### src/rtl/serial_compare_ctrl.sv
// ============================================================================
// serial_compare_ctrl : bit-serial MSB-first magnitude compare built around one
// external 1-bit equality comparator. Optional macro: EARLY_EXIT_EN.
// Revision: 1.0
// ============================================================================
`default_nettype none

module serial_compare_ctrl #(
  parameter int WIDTH = 8
) (
  input  logic             clk,
  input  logic             reset,
  input  logic             start,
  input  logic [WIDTH-1:0] a,
  input  logic [WIDTH-1:0] b,
  output logic             cmp_x,
  output logic             cmp_y,
  input  logic             cmp_z,
  output logic             busy,
  output logic             done,
  output logic             eq,
  output logic             gt,
  output logic             lt
);

  localparam int IDX_W = (WIDTH > 1) ? $clog2(WIDTH) : 1;
  localparam logic [IDX_W-1:0] IDX_MSB = IDX_W'(WIDTH - 1);

  typedef enum logic [1:0] {
    IDLE = 2'd0,
    SCAN = 2'd1,
    DONE = 2'd2
  } state_t;

  state_t state, state_nx;

  logic [WIDTH-1:0] a_sh, b_sh;
  logic [IDX_W-1:0] idx;
  logic             mism, gt_r;
  logic             bit_mism, mism_nx, gt_nx;

  always_comb begin
    cmp_x    = 1'b0;
    cmp_y    = 1'b0;
    state_nx = state;
    bit_mism = ~cmp_z;
    mism_nx  = mism | bit_mism;
    // The first (most significant) mismatch decides; A's bit there is 1 iff A > B.
    gt_nx    = mism ? gt_r : a_sh[WIDTH-1];
    busy     = (state != IDLE);
    done     = (state == DONE);
    case (state)
      IDLE: if (start) state_nx = SCAN;
      SCAN: begin
        cmp_x = a_sh[WIDTH-1];
        cmp_y = b_sh[WIDTH-1];
        if (idx == '0) state_nx = DONE;
`ifdef EARLY_EXIT_EN
        if (bit_mism) state_nx = DONE;
`endif
      end
      DONE:    state_nx = IDLE;
      default: state_nx = IDLE;
    endcase
  end

  always_ff @(posedge clk) begin
    if (reset) state <= IDLE;
    else       state <= state_nx;
  end

  always_ff @(posedge clk) begin
    if (reset) begin
      a_sh <= '0;
      b_sh <= '0;
      idx  <= '0;
      mism <= 1'b0;
      gt_r <= 1'b0;
      eq   <= 1'b0;
      gt   <= 1'b0;
      lt   <= 1'b0;
    end else begin
      case (state)
        IDLE: begin
          if (start) begin
            a_sh <= a;
            b_sh <= b;
            idx  <= IDX_MSB;
            mism <= 1'b0;
            gt_r <= 1'b0;
          end
        end
        SCAN: begin
          a_sh <= a_sh << 1;
          b_sh <= b_sh << 1;
          idx  <= idx - 1'b1;
          if (!mism && bit_mism) begin
            mism <= 1'b1;
            gt_r <= a_sh[WIDTH-1];
          end
          if (state_nx == DONE) begin
            eq <= ~mism_nx;
            gt <= mism_nx & gt_nx;
            lt <= mism_nx & ~gt_nx;
          end
        end
        default: ;
      endcase
    end
  end

endmodule

`default_nettype wire
### config.mk
export PLATFORM = ihp-sg13g2
export DESIGN_NAME = serial_compare_ctrl
export DESIGN_NICKNAME = d
export VERILOG_FILES = /design/src/rtl/serial_compare_ctrl.sv
export SDC_FILE = /design/constraint.sdc
export NUM_CORES = 1
export LEC_CHECK = 0
export BUFFER_PORTS_ARGS = -buffer_cell sg13g2_buf_2
export CAP_MARGIN = 20
export CORE_UTILIZATION = 55
export DETAILED_ROUTE_END_ITERATION = 8
export PLACE_DENSITY = 0.8
export SLEW_MARGIN = 20
export SYNTH_ARGS = -nofsm -noshare
export SYNTH_HDL_FRONTEND = slang
export SYNTH_SLANG_ARGS = --single-unit
### constraint.sdc
create_clock -name clk -period 2.9 [get_ports clk]
set_clock_uncertainty 0.2 [all_clocks]
set_input_delay 0.145 -clock clk [delete_from_list [all_inputs] [get_ports clk]]
set_output_delay 0.145 -clock clk [all_outputs]
set_load 0.005 [all_outputs]
Word-level counts from Yosys, hierarchy flattened --
Cells that the tools add are included.
Operators by class: multiplexer cells 17, bitwise operators 6, $add $sub $neg 1, reduce and logical (&&, ||, !) cells 9, equal/unequal tests 5
Operators with widths (count):
- 8-bit case mux with 2 select lines | 2
- 8-bit two-way mux | 2
- 1-bit two-way mux | 6
- 3-bit case mux with 2 select lines | 1
- 2-bit == test, second input constant | 2
- 2-bit two-way mux | 2
- 2-bit inequality test, second input constant | 2
- 1-bit case mux with 2 select lines | 2
- 2-bit case mux with 2 select lines | 1
- 2-bit AND reduction | 2
- 2-bit nonzero test | 2
- 3-bit logical NOT | 1
- 3-bit two-way mux | 1
- 1-bit inverter | 3
- 3-bit AND reduction | 1
- 3-bit by 1-bit subtractor with 3-bit output, second input constant | 1
- 1-bit AND | 2
- 2-bit by 1-bit == test with 1-bit output, second input constant | 1
- 2-bit logical NOT | 1
- 1-bit logical AND | 1
- 1-bit logical NOT | 1
- 1-bit OR | 1
Storage, ports and cells: register bits 26

Logic depth before layout (Yosys ltp) --
Gate-level depths: netlist (run 1).
depth in word-level cells 5, mapped depth 6, gate-level depth less buffers 3

Least setup slack after synthesis (run 1) --
Ideal clock, no wire load.
path type register -> register, start register state[0], end register eq, path buffers 1, data required time 2582 ps, arrival time 733 ps, setup slack 1849 ps, library setup time 118 ps, cell stages (with the launch flop) 5, cells stage by stage dfrbpq_1 > buf_8 > nor2b_2 > nand3_1 > mux2_1
On the way: cells in the longest elaborated chain, start to end 4, elaborated cells on any way between the ends 7, classes of those cells 2 x eq/ne; 3 x mux; 2 x reduce/logical
Ends and longest elaborated chain:
- from (decl) | line 35 | state_t state, state_nx;
- from (signal assigned) | line 69 | else state <= state_nx;
- 2-bit by 1-bit == test with 1-bit output, or another cell as far along | line 52, 83
- 2-bit case mux with 2 select lines | line 52 | case (state)
- 2-bit == test | line 101 | if (state_nx == DONE) begin
- 2-bit AND reduction (no line) *
- to (signal assigned) | line 102 | eq <= ~mism_nx;
- to (decl) | line 21 | output logic eq,
Every way passes the cells marked *; elsewhere a longest branch is shown, timed or not. A chain may end at the register's enable or synchronous reset.

Final worst setup path (run 1) --
start register state[0], end register a_sh[5]
On the way: cells in the longest elaborated chain, start to end 3, elaborated cells on any way between the ends 6, classes of those cells 2 x eq/ne; 1 x mux; 3 x reduce/logical
Ends and longest elaborated chain:
- 2-bit by 1-bit == test with 1-bit output / 2-bit logical NOT (equally long branches) | line 83 | case (state)
- 2-bit nonzero test (no line) / 2-bit inequality test (equally long branches)
- 2-bit AND reduction (no line)
- to (signal assigned) | line 94 | a_sh <= a_sh << 1;
- to (decl) | line 37 | logic [WIDTH-1:0] a_sh, b_sh;
Several ways; a longest one is shown, not always the timed one.

==> impl_metrics.toml, run 1 <==
[worst_setup_path]
rrSetupSlack_ns = 1.50
rr_endpoint = "a_sh[5]$_SDFFE_PP0P_"
critPathLaunch = "state[0]$_SDFF_PP0_"
path_common_cell = "buf_1"
reg2reg_depth = 5
crit_required_ns = 2.74
cp.arrival_ns = 1.24
cp_cell_sequence = "buf_1, inv_2, buf_1, mux2_1, a221oi_1"
critPathKind = "reg -> reg"
slowest_delay_ns = 0.23
timing.rr.start = "state[0]$_SDFF_PP0_"
crit_fanout = 8
crit_slowest_cell = "dfrbpq_1"
startpoint_type = "flip-flop"
cp-end-kind = "flip-flop"

[finish]
num_antenna_cells = 0
seqCellArea_um2 = 1270
fillerInstances = 199
multi_input_area_um2 = 1080
final_common_cell = "buf_2"
area_delta_synth_final_pct = 22.3
layout-drive-gt1-share = 0.155
fin_nets = 239
final_cell_mix = "buf_2, dfrbpq_1, tiehi"

[yosys]
syn_avg_cell_area_um2 = 17.0
netlist_instances = 151
synth_ff_type = "dfrbpq_1"
ys_warn_count = 1
ys_seq_area_frac = 0.495
yosysUniqueCellTypes = 25
synth-seq-cells = 26
synth_area_um2 = 2570

[detailed_routing]
wl_um = 4720
num_vias = 1225
drt_first_pass_iters = 4
route.detailed.wl_per_inst_um = 21.5
drtAntennaViolNets = 0
drc_errors = 0
vias_per_cell = 5.59
first_iter_violations = 80

[clock_tree]
ctsResizeCount = 0
clkTransAtPathRegs_ns = 0.08
clock_sinks = 26
clock_latency_ns = 0.19
cts_setup_buffers = 0
cts_tree = "done"
clockBufferDepth = 2
h-tree-depth = 2
numCtsBuffers = 5
cts-root-buf = "buf_2"

[min_path]
hp-class = "in -> reg"
whs_path_depth = 3
holdPathEnd = "b_sh[7]$_SDFFE_PP0P_"
min_from = "b[7]"

[floorplan]
placementRows = 17
core_um2 = 4350
fp.dieH_um = 103
io_pins = 27
start_util = 0.591
dieArea_um2 = 10700
die_w_um = 103
tap_cells = 0

[timing]
whs_ns = 0.0111
max_slew_margin = 0.910
rsz0062_at_grt = "false"
min_period_ns = 1.40
drv_fanout = 0
worst_slew_pin_slew_ns = 0.225
final-hold-violation-count = 0
max_freq_ghz = 0.717
setup_violations = 0
final.setup.tns_ns = 0
slew_viol_final = 0
finalCritPeriodShare = 0.481

[place]
hpwl_um = 3770
portBuffers = 26
routabilityCongestion = 0.511

[power]
p_leak_uw = 0.0921
powerDensity_nw_per_um2 = 244
ir_worst_vdd_v = 0.00203

[grt]
grt_pass1_wl_um = 7720
grt_max_degree = 9
overflow = 0
antenna_found_initial = 0
grt_pass1_vias = 1312
grtUsageTotal = 0.0646

[flow_run]
max_cap_violations = 0

[run_status]
outcome = "complete, no violations"
==> timing repair <==
item / CTS / global route
setup endpoints to repair: 0 / 0
hold endpoints to repair: 6 / 0
hold buffers: 6 / 0
==> worst max-delay path by stage <==
stage / to
after global routing: busy
final: a_sh[5]$_SDFFE_PP0P_
after global placement: a_sh[4]$_SDFFE_PP0P_
after floorplan: eq$_SDFFE_PP0P_
after detailed placement: a_sh[5]$_SDFFE_PP0P_
after CTS: a_sh[5]$_SDFFE_PP0P_
==> layout make-up <==
class,count,area share
tie cells,26,0.0600
clock inverters,2,0.00346
flip-flops and latches,26,0.405
inverters,20,0.0358
clock buffers,5,0.0144
repair buffers,46,0.138
multi-input cells,94,0.343
==> critical path, delay by kind of cell, from the launching register on <==
family | cells | cell delay, ns
buffers and inverters | 3 | 0.44
DFF | 1 | 0.23
muxes | 1 | 0.21
AOI/OAI and AO/OA | 1 | 0.17
==> metrics by stage <==
stage | utilization | area, um2 | std cells | setup slack, ns | total power [uW]
finish | 0.723 | 3140 | 219 | 1.50 | 766
global route | 0.723 | 3140 | 219 | 1.41 | 798
CTS | 0.723 | 3140 | 219 | 1.51 | 769
detailed placement | 0.688 | 2990 | 206 | 1.54 | 661
global placement | 0.688 | 2990 | 206 | 1.60 | 655
floorplan | - | 2750 | 176 | 1.85 | 628
==> state kept, by name, indices dropped and copies added (netlist names) <==
register  cells
gt            1
gt_r          1
idx           3
mism          1
lt            1
b_sh          8
state         2
eq            1
a_sh          8
==> cells in the mapped netlist, types with 2 or more instances <==
master    count  area share
dfrbpq_1     26        0.50
inv_1        18       0.038
a221oi_1     16       0.090
mux2_1       15        0.11
nor2b_1      15       0.053
nand2b_1     11       0.039
o21ai_1      11       0.039
nor2_1        8       0.023
buf_1         6       0.017
a21oi_1       4       0.014
nand3_1       3       0.011
and2_1        2      0.0071
buf_2         2      0.0071
inv_2         2      0.0056
nor3_1        2      0.0071
==> kinds of logic (layout without fill, tap and decap cells) <==
group,count (synthesis),count (layout),share of synthesized area
other,1,26,0.00282
flip-flops,26,26,0.495
AND/OR/NAND/NOR,47,47,0.165
buffers and inverters,30,73,0.0826
multiplexers,15,15,0.106
AO/OA/AOI/OAI,32,32,0.148
==> routing by layer <==
layer   wire length, um  track usage  vias to the layer above
Metal5                0            0                        -
Metal4              136            0                        0
Metal3             1920       0.0975                       29
Metal2             2660        0.171                      545
Metal1                -            -                      651
==> report_power, final <==
| group | total (uW) | switching [uW] | internal, uW |
|---|---|---|---|
| combinational | 123 | 61.0 | 62.3 |
| sequential | 535 | 12.0 | 522 |
| clock | 109 | 71.6 | 36.9 |
No activity file was read; power rests on OpenSTA's default activity.
==> inputs of run 2 (changes only) <==
--- a/config.mk
+++ b/config.mk
@@ -5,6 +5,7 @@
 export SDC_FILE = /design/constraint.sdc
 export NUM_CORES = 1
 export LEC_CHECK = 0
+export ABC_AREA = 1
 export BUFFER_PORTS_ARGS = -buffer_cell sg13g2_buf_2
 export CAP_MARGIN = 20
 export CORE_UTILIZATION = 55
==> constraint.sdc (replaced) <==
create_clock -name clk -period 1.4 [get_ports clk]
set_clock_uncertainty 0.2 [all_clocks]
set_input_delay 0.07 -clock clk [delete_from_list [all_inputs] [get_ports clk]]
set_output_delay 0.07 -clock clk [all_outputs]
set_load 0.005 [all_outputs]
==> impl_metrics.toml, run 2 <==
[clock_tree]
cts-root-buf = "buf_2"
clock_sinks = 26
clock_latency_ns = 0.21
numCtsBuffers = 5
clkTransAtPathRegs_ns = 0.07
h-tree-depth = 2
ctsResizeCount = 0
cts_setup_buffers = 0
cts_tree = "done"
clockBufferDepth = 2

[grt]
grt_pass1_wl_um = 7750
antenna_found_initial = 0
grt_pass1_vias = 1278
grtUsageTotal = 0.0659
grt_max_degree = 9
overflow = 0

[flow_run]
max_cap_violations = 0

[worst_setup_path]
crit_fanout = 8
cp.arrival_ns = 1.12
cp-end-kind = "flip-flop"
rrSetupSlack_ns = 0.16
reg2reg_depth = 7
rr_endpoint = "b_sh[0]$_SDFFE_PP0P_"
crit_required_ns = 1.28
timing.rr.start = "state[1]$_SDFF_PP0_"
startpoint_type = "flip-flop"
critPathKind = "reg -> reg"

[min_path]
holdPathEnd = "a_sh[0]$_SDFFE_PP0P_"
min_from = "a_sh[0]$_SDFFE_PP0P_"
hp-class = "reg -> reg"
whs_path_depth = 2

[detailed_routing]
wl_um = 4710
metal3WireLength_um = 1950
routedLengthmetal2_um = 2620
vias_per_cell = 5.06
drc_errors = 0
first_iter_violations = 79
route.detailed.wl_per_inst_um = 18.5
num_vias = 1290
drt_first_pass_iters = 4
drtAntennaViolNets = 0
wl_metal4_um = 132

[yosys]
ys_seq_area_frac = 0.486
yosysUniqueCellTypes = 19
yosysMostFrequentCell = "nand2b_1"
synth-simple-area-share = 0.280
netlist_instances = 176
ys_warn_count = 1
synth_top_area_cell = "dfrbpq_1"
synth-seq-cells = 26
synth_ff_type = "dfrbpq_1"
synthMuxAreaShare = 0
syn_avg_cell_area_um2 = 14.9
synth_compound_area_frac = 0.150
synth_top_cells_by_area = "dfrbpq_1, nand2b_1, nor2_1"
synth-xor-area-share = 0
synth_comb_area_leader = "simple AND/OR/NAND/NOR gates"
synth_area_um2 = 2620
yosysTopAreaCellShare = 0.486
synth_common_cells = "nand2b_1, dfrbpq_1, nor2_1"

[floorplan]
die_w_um = 104
dieArea_um2 = 10800
fp.dieH_um = 104
core_um2 = 4410
start_util = 0.594
tap_cells = 0
io_pins = 27
placementRows = 17

[finish]
num_antenna_cells = 0
layout-drive-gt1-share = 0.180
area_delta_synth_final_pct = 27.7
finish.utilization = 0.759
final_cell_mix = "buf_2, nand2b_1, dfrbpq_1, tiehi, nor2_1"
largest_registers = "a_sh x8, b_sh x8, idx x3"
final_common_cell = "buf_2"
final_cell_area_um2 = 3350
final_cells = 255
fin_nets = 275

[timing]
max_slew_margin = 0.907
slew_viol_final = 0
worst_slew_pin_slew_ns = 0.233
max_freq_ghz = 0.809
min_period_ns = 1.24
rsz0062_at_grt = "false"
final-hold-violation-count = 0
finalCritPeriodShare = 0.883
final.setup.tns_ns = 0
setup_violations = 0
drv_fanout = 0

[power]
ir_worst_vdd_v = 0.00475
powerDensity_nw_per_um2 = 483
p_leak_uw = 0.0880

[place]
routabilityCongestion = 0.491
portBuffers = 26
dpl.cell_count = 229
hpwl_um = 3540
place_area_um2 = 2980

[run_status]
outcome = "complete, no violations"
[run 2: changes by cell type after synthesis, sizes merged, moves of 15 or more]
cell	previous run	this run
nand2b	11	29
nor2	8	26
a221oi	16	0
nand2	1	25
mux2	15	0
a21oi	4	21
[run 2: worst max-delay path by stage]
stage	from	endpoint	slack [ns]	cells after the start
2_1_floorplan	state[0]$_SDFF_PP0_	gt$_SDFFE_PP0P_	0.45	6
4_1_cts	state[1]$_SDFF_PP0_	b_sh[0]$_SDFFE_PP0P_	0.15	7
6_report	state[1]$_SDFF_PP0_	b_sh[0]$_SDFFE_PP0P_	0.16	7
3_3_place_gp	state[1]$_SDFF_PP0_	a_sh[0]$_SDFFE_PP0P_	0.28	7
5_1_grt	state[1]$_SDFF_PP0_	b_sh[0]$_SDFFE_PP0P_	0.03	7
3_5_place_dp	state[1]$_SDFF_PP0_	b_sh[0]$_SDFFE_PP0P_	0.18	7
[run 2: worst max-delay path, cell delays in order (launching register included)]
cell	delay, ns
dfrbpq_1	0.22
inv_2	0.06
nand2_2	0.09
nand2_2	0.11
inv_4	0.07
buf_1	0.18
nand2_1	0.10
a21oi_1	0.09
[run 2: repair_timing]
item | CTS | global route
endpoints found under the hold margin | 23 | 0
hold buffers | 19 | 0
setup endpoints to repair | 0 | 0
[run 2: per-layer routing]
metal | global-route usage | share of wire | vias to the layer above
Metal3 | 0.0983 | 0.41 | 36
Metal1 | - | - | 710
Metal5 | 0 | 0.0015 | -
Metal4 | 0 | 0.028 | 2
Metal2 | 0.175 | 0.56 | 542
[run 2: kinds of logic after synthesis]
| group | after synthesis |
|---|---|
| and+or+nand+nor | 90 |
| AOI/OAI and AO/OA | 38 |
| DFF | 26 |
| buffers and inverters | 21 |
| other | 1 |
[run 2: where the power goes]
| part | switching, uW | total [uW] | internal (uW) |
|---|---|---|---|
| sequential | 28.8 | 1110 | 1080 |
| clock | 151 | 227 | 76.1 |
| combinational | 144 | 277 | 132 |
[run 2: area by class of cell]
| type | count | area (um2) |
|---|---|---|
| sequential | 26 | 1270 |
| tie | 26 | 189 |
| inverter | 13 | 79.8 |
| multi-input combinational | 128 | 1130 |
| clock inverter | 2 | 10.9 |
| timing repair buffer | 55 | 619 |
| clock buffer | 5 | 45.4 |
| fill | 202 | 1070 |
[run 2: per-stage QoR]
step / hold slack, ns / power, uW / setup WS (ns)
after floorplan: -0.0773 / 1320 / 0.448
after global placement: 0.0360 / 1360 / 0.284
after detailed placement: 0.0476 / 1370 / 0.179
after CTS: 0.119 / 1620 / 0.149
after global routing: 0.151 / 1700 / 0.0340
final: 0.116 / 1620 / 0.163
==> inputs of run 3 (changes only) <==
--- a/config.mk
+++ b/config.mk
@@ -9,6 +9,7 @@
 export BUFFER_PORTS_ARGS = -buffer_cell sg13g2_buf_2
 export CAP_MARGIN = 20
 export CORE_UTILIZATION = 55
+export CTS_BUF_LIST = sg13g2_buf_16
 export DETAILED_ROUTE_END_ITERATION = 8
 export PLACE_DENSITY = 0.8
 export SLEW_MARGIN = 20
==> impl_metrics.toml, run 3 (synthesis gave the netlist of run 2 again) <==
[run_status]
outcome = "complete, no violations"

[detailed_routing]
drc_errors = 0
route.detailed.wl_per_inst_um = 18.7
wl_um = 4510
routedLengthmetal2_um = 2440
wl_metal4_um = 133
drt_first_pass_iters = 4
drtAntennaViolNets = 0
first_iter_violations = 64
metal3WireLength_um = 1930
vias_per_cell = 5.12
num_vias = 1233

[finish]
area_delta_synth_final_pct = 25.9
layout-drive-gt1-share = 0.191
seqCellArea_um2 = 1270
final_common_cell = "nand2b_1"
num_antenna_cells = 0
multi_input_area_um2 = 1130
largest_registers = "a_sh x8, b_sh x8, idx x3"
final_cell_mix = "nand2b_1, dfrbpq_1, tiehi, buf_2, nor2_1"
fillerInstances = 196
fin_nets = 261

[power]
pwr-share-clk = 0.351
ir_worst_vdd_v = 0.00418
power.internal_uw = 1730
power_frac_seq = 0.531
powerDensity_nw_per_um2 = 642
power_frac_comb = 0.119
p_sw_uw = 386
swShare = 0.182
p_leak_uw = 0.0940

[min_path]
holdPathEnd = "b_sh[4]$_SDFFE_PP0P_"
min_from = "b[4]"
hp-class = "in -> reg"
whs_path_depth = 4

[place]
portBuffers = 26
dpl_worst_slack_ns = 0.179
routabilityCongestion = 0.491
hpwl_um = 3540

[worst_setup_path]
timing.rr.start = "state[1]$_SDFF_PP0_"
critical_path_buf_inv_count = 3
critPathKind = "reg -> reg"
rrSetupSlack_ns = 0.19
crit_slowest_cell = "dfrbpq_1"
crit_fanout = 8
cp-end-kind = "flip-flop"
rr_endpoint = "b_sh[0]$_SDFFE_PP0P_"
startpoint_type = "flip-flop"
crit_required_ns = 1.21
cp_cell_sequence = "inv_2, nand2_2, nand2_2, inv_4, buf_1, nand2_1, a21oi_1"
cp.arrival_ns = 1.02
path_common_cell = "nand2_2"
crit_family = "simple AND/OR/NAND/NOR gates"
critical_path_cell_count = 7
slowest_delay_ns = 0.19
reg2reg_depth = 7

[clock_tree]
ctsResizeCount = 0
clock_latency_ns = 0.14
h-tree-depth = 2
clockBufferDepth = 2
clock_sinks = 26
numCtsBuffers = 5
clkTransAtPathRegs_ns = 0.02
cts_tree = "done"
cts-root-buf = "buf_16"

[timing]
max_freq_ghz = 0.825
final-hold-violation-count = 0
rsz0062_at_grt = "false"
setup_violations = 0
final.setup.tns_ns = 0
final.setup.worst_slack_ns = 0.188
max_slew_margin = 0.910
drv_fanout = 0
finalCritPeriodShare = 0.866
worst_slew_pin_slew_ns = 0.227
min_period_ns = 1.21
slew_viol_final = 0

[floorplan]
tap_cells = 0
io_pins = 27
die_w_um = 104
core_um2 = 4410
start_util = 0.594
fp.dieH_um = 104
placementRows = 17
dieArea_um2 = 10800

[grt]
grt_pass1_wl_um = 7640
overflow = 0
grtUsageTotal = 0.0652
grt_max_degree = 9
grt_pass1_vias = 1282
antenna_found_initial = 0

[flow_run]
max_cap_violations = 0
==> run 3: cell types whose count changed in the layout (fill, tap and decap cells not counted), sizes merged <==
| cell | before | now |
|---|---|---|
| dlygate4sd3 | 19 | 5 |
==> run 3: through the flow <==
step	hold WS, ns	instance area [um2]	util	total power [uW]	instances
floorplan	-0.0773	2800	-	1320	201
global placement	0.0360	2980	0.675	1360	229
detailed placement	0.0476	2980	0.675	1370	229
CTS	0.000209	3300	0.748	2130	241
global route	0.0141	3300	0.748	2200	241
finish	0.00704	3300	0.748	2120	241
==> run 3: worst register-to-register path: cells and delay by family (launching register included) <==
family,cells,stage delay [ns]
simple gates,3,0.31
compound gates,1,0.09
buf+inv,3,0.30
flops,1,0.19
==> run 3: power groups by stage <==
| stage | combinational [uW] | clock (uW) | sequential (uW) |
|---|---|---|---|
| floorplan | 198 | 0 | 1120 |
| global placement | 234 | 0 | 1130 |
| detailed placement | 240 | 0 | 1130 |
| CTS | 251 | 752 | 1130 |
| global route | 285 | 786 | 1130 |
| finish | 251 | 743 | 1130 |
==> run 3: layer usage <==
metal,global-route usage,share of wire
Metal2,0.174,0.54
Metal5,0,0
Metal3,0.0966,0.43
Metal4,0,0.030
==> run 3: layout make-up <==
cell class / count / share of cell area
Tie cell: 26 / 0.0572
Sequential cell: 26 / 0.386
Clock inverter: 2 / 0.00330
Inverter: 13 / 0.0242
Multi-Input combinational cell: 128 / 0.342
Timing Repair Buffer: 41 / 0.118
Clock buffer: 5 / 0.0688
==> run 3: how the worst max path moves through the flow <==
| stage | slack (ns) | to | startpoint |
|---|---|---|---|
| floorplan | 0.45 | gt$_SDFFE_PP0P_ | state[0]$_SDFF_PP0_ |
| detailed placement | 0.18 | b_sh[0]$_SDFFE_PP0P_ | state[1]$_SDFF_PP0_ |
| CTS | 0.17 | b_sh[0]$_SDFFE_PP0P_ | state[1]$_SDFF_PP0_ |
| global route | 0.07 | b_sh[0]$_SDFFE_PP0P_ | state[1]$_SDFF_PP0_ |
| global placement | 0.28 | a_sh[0]$_SDFFE_PP0P_ | state[1]$_SDFF_PP0_ |
| finish | 0.19 | b_sh[0]$_SDFFE_PP0P_ | state[1]$_SDFF_PP0_ |
==> run 3: repair_timing <==
action                                 4_1_cts  5_1_grt
endpoints found under the hold margin        7        0
hold buffers                                 5        0
setup buffers                                0        0
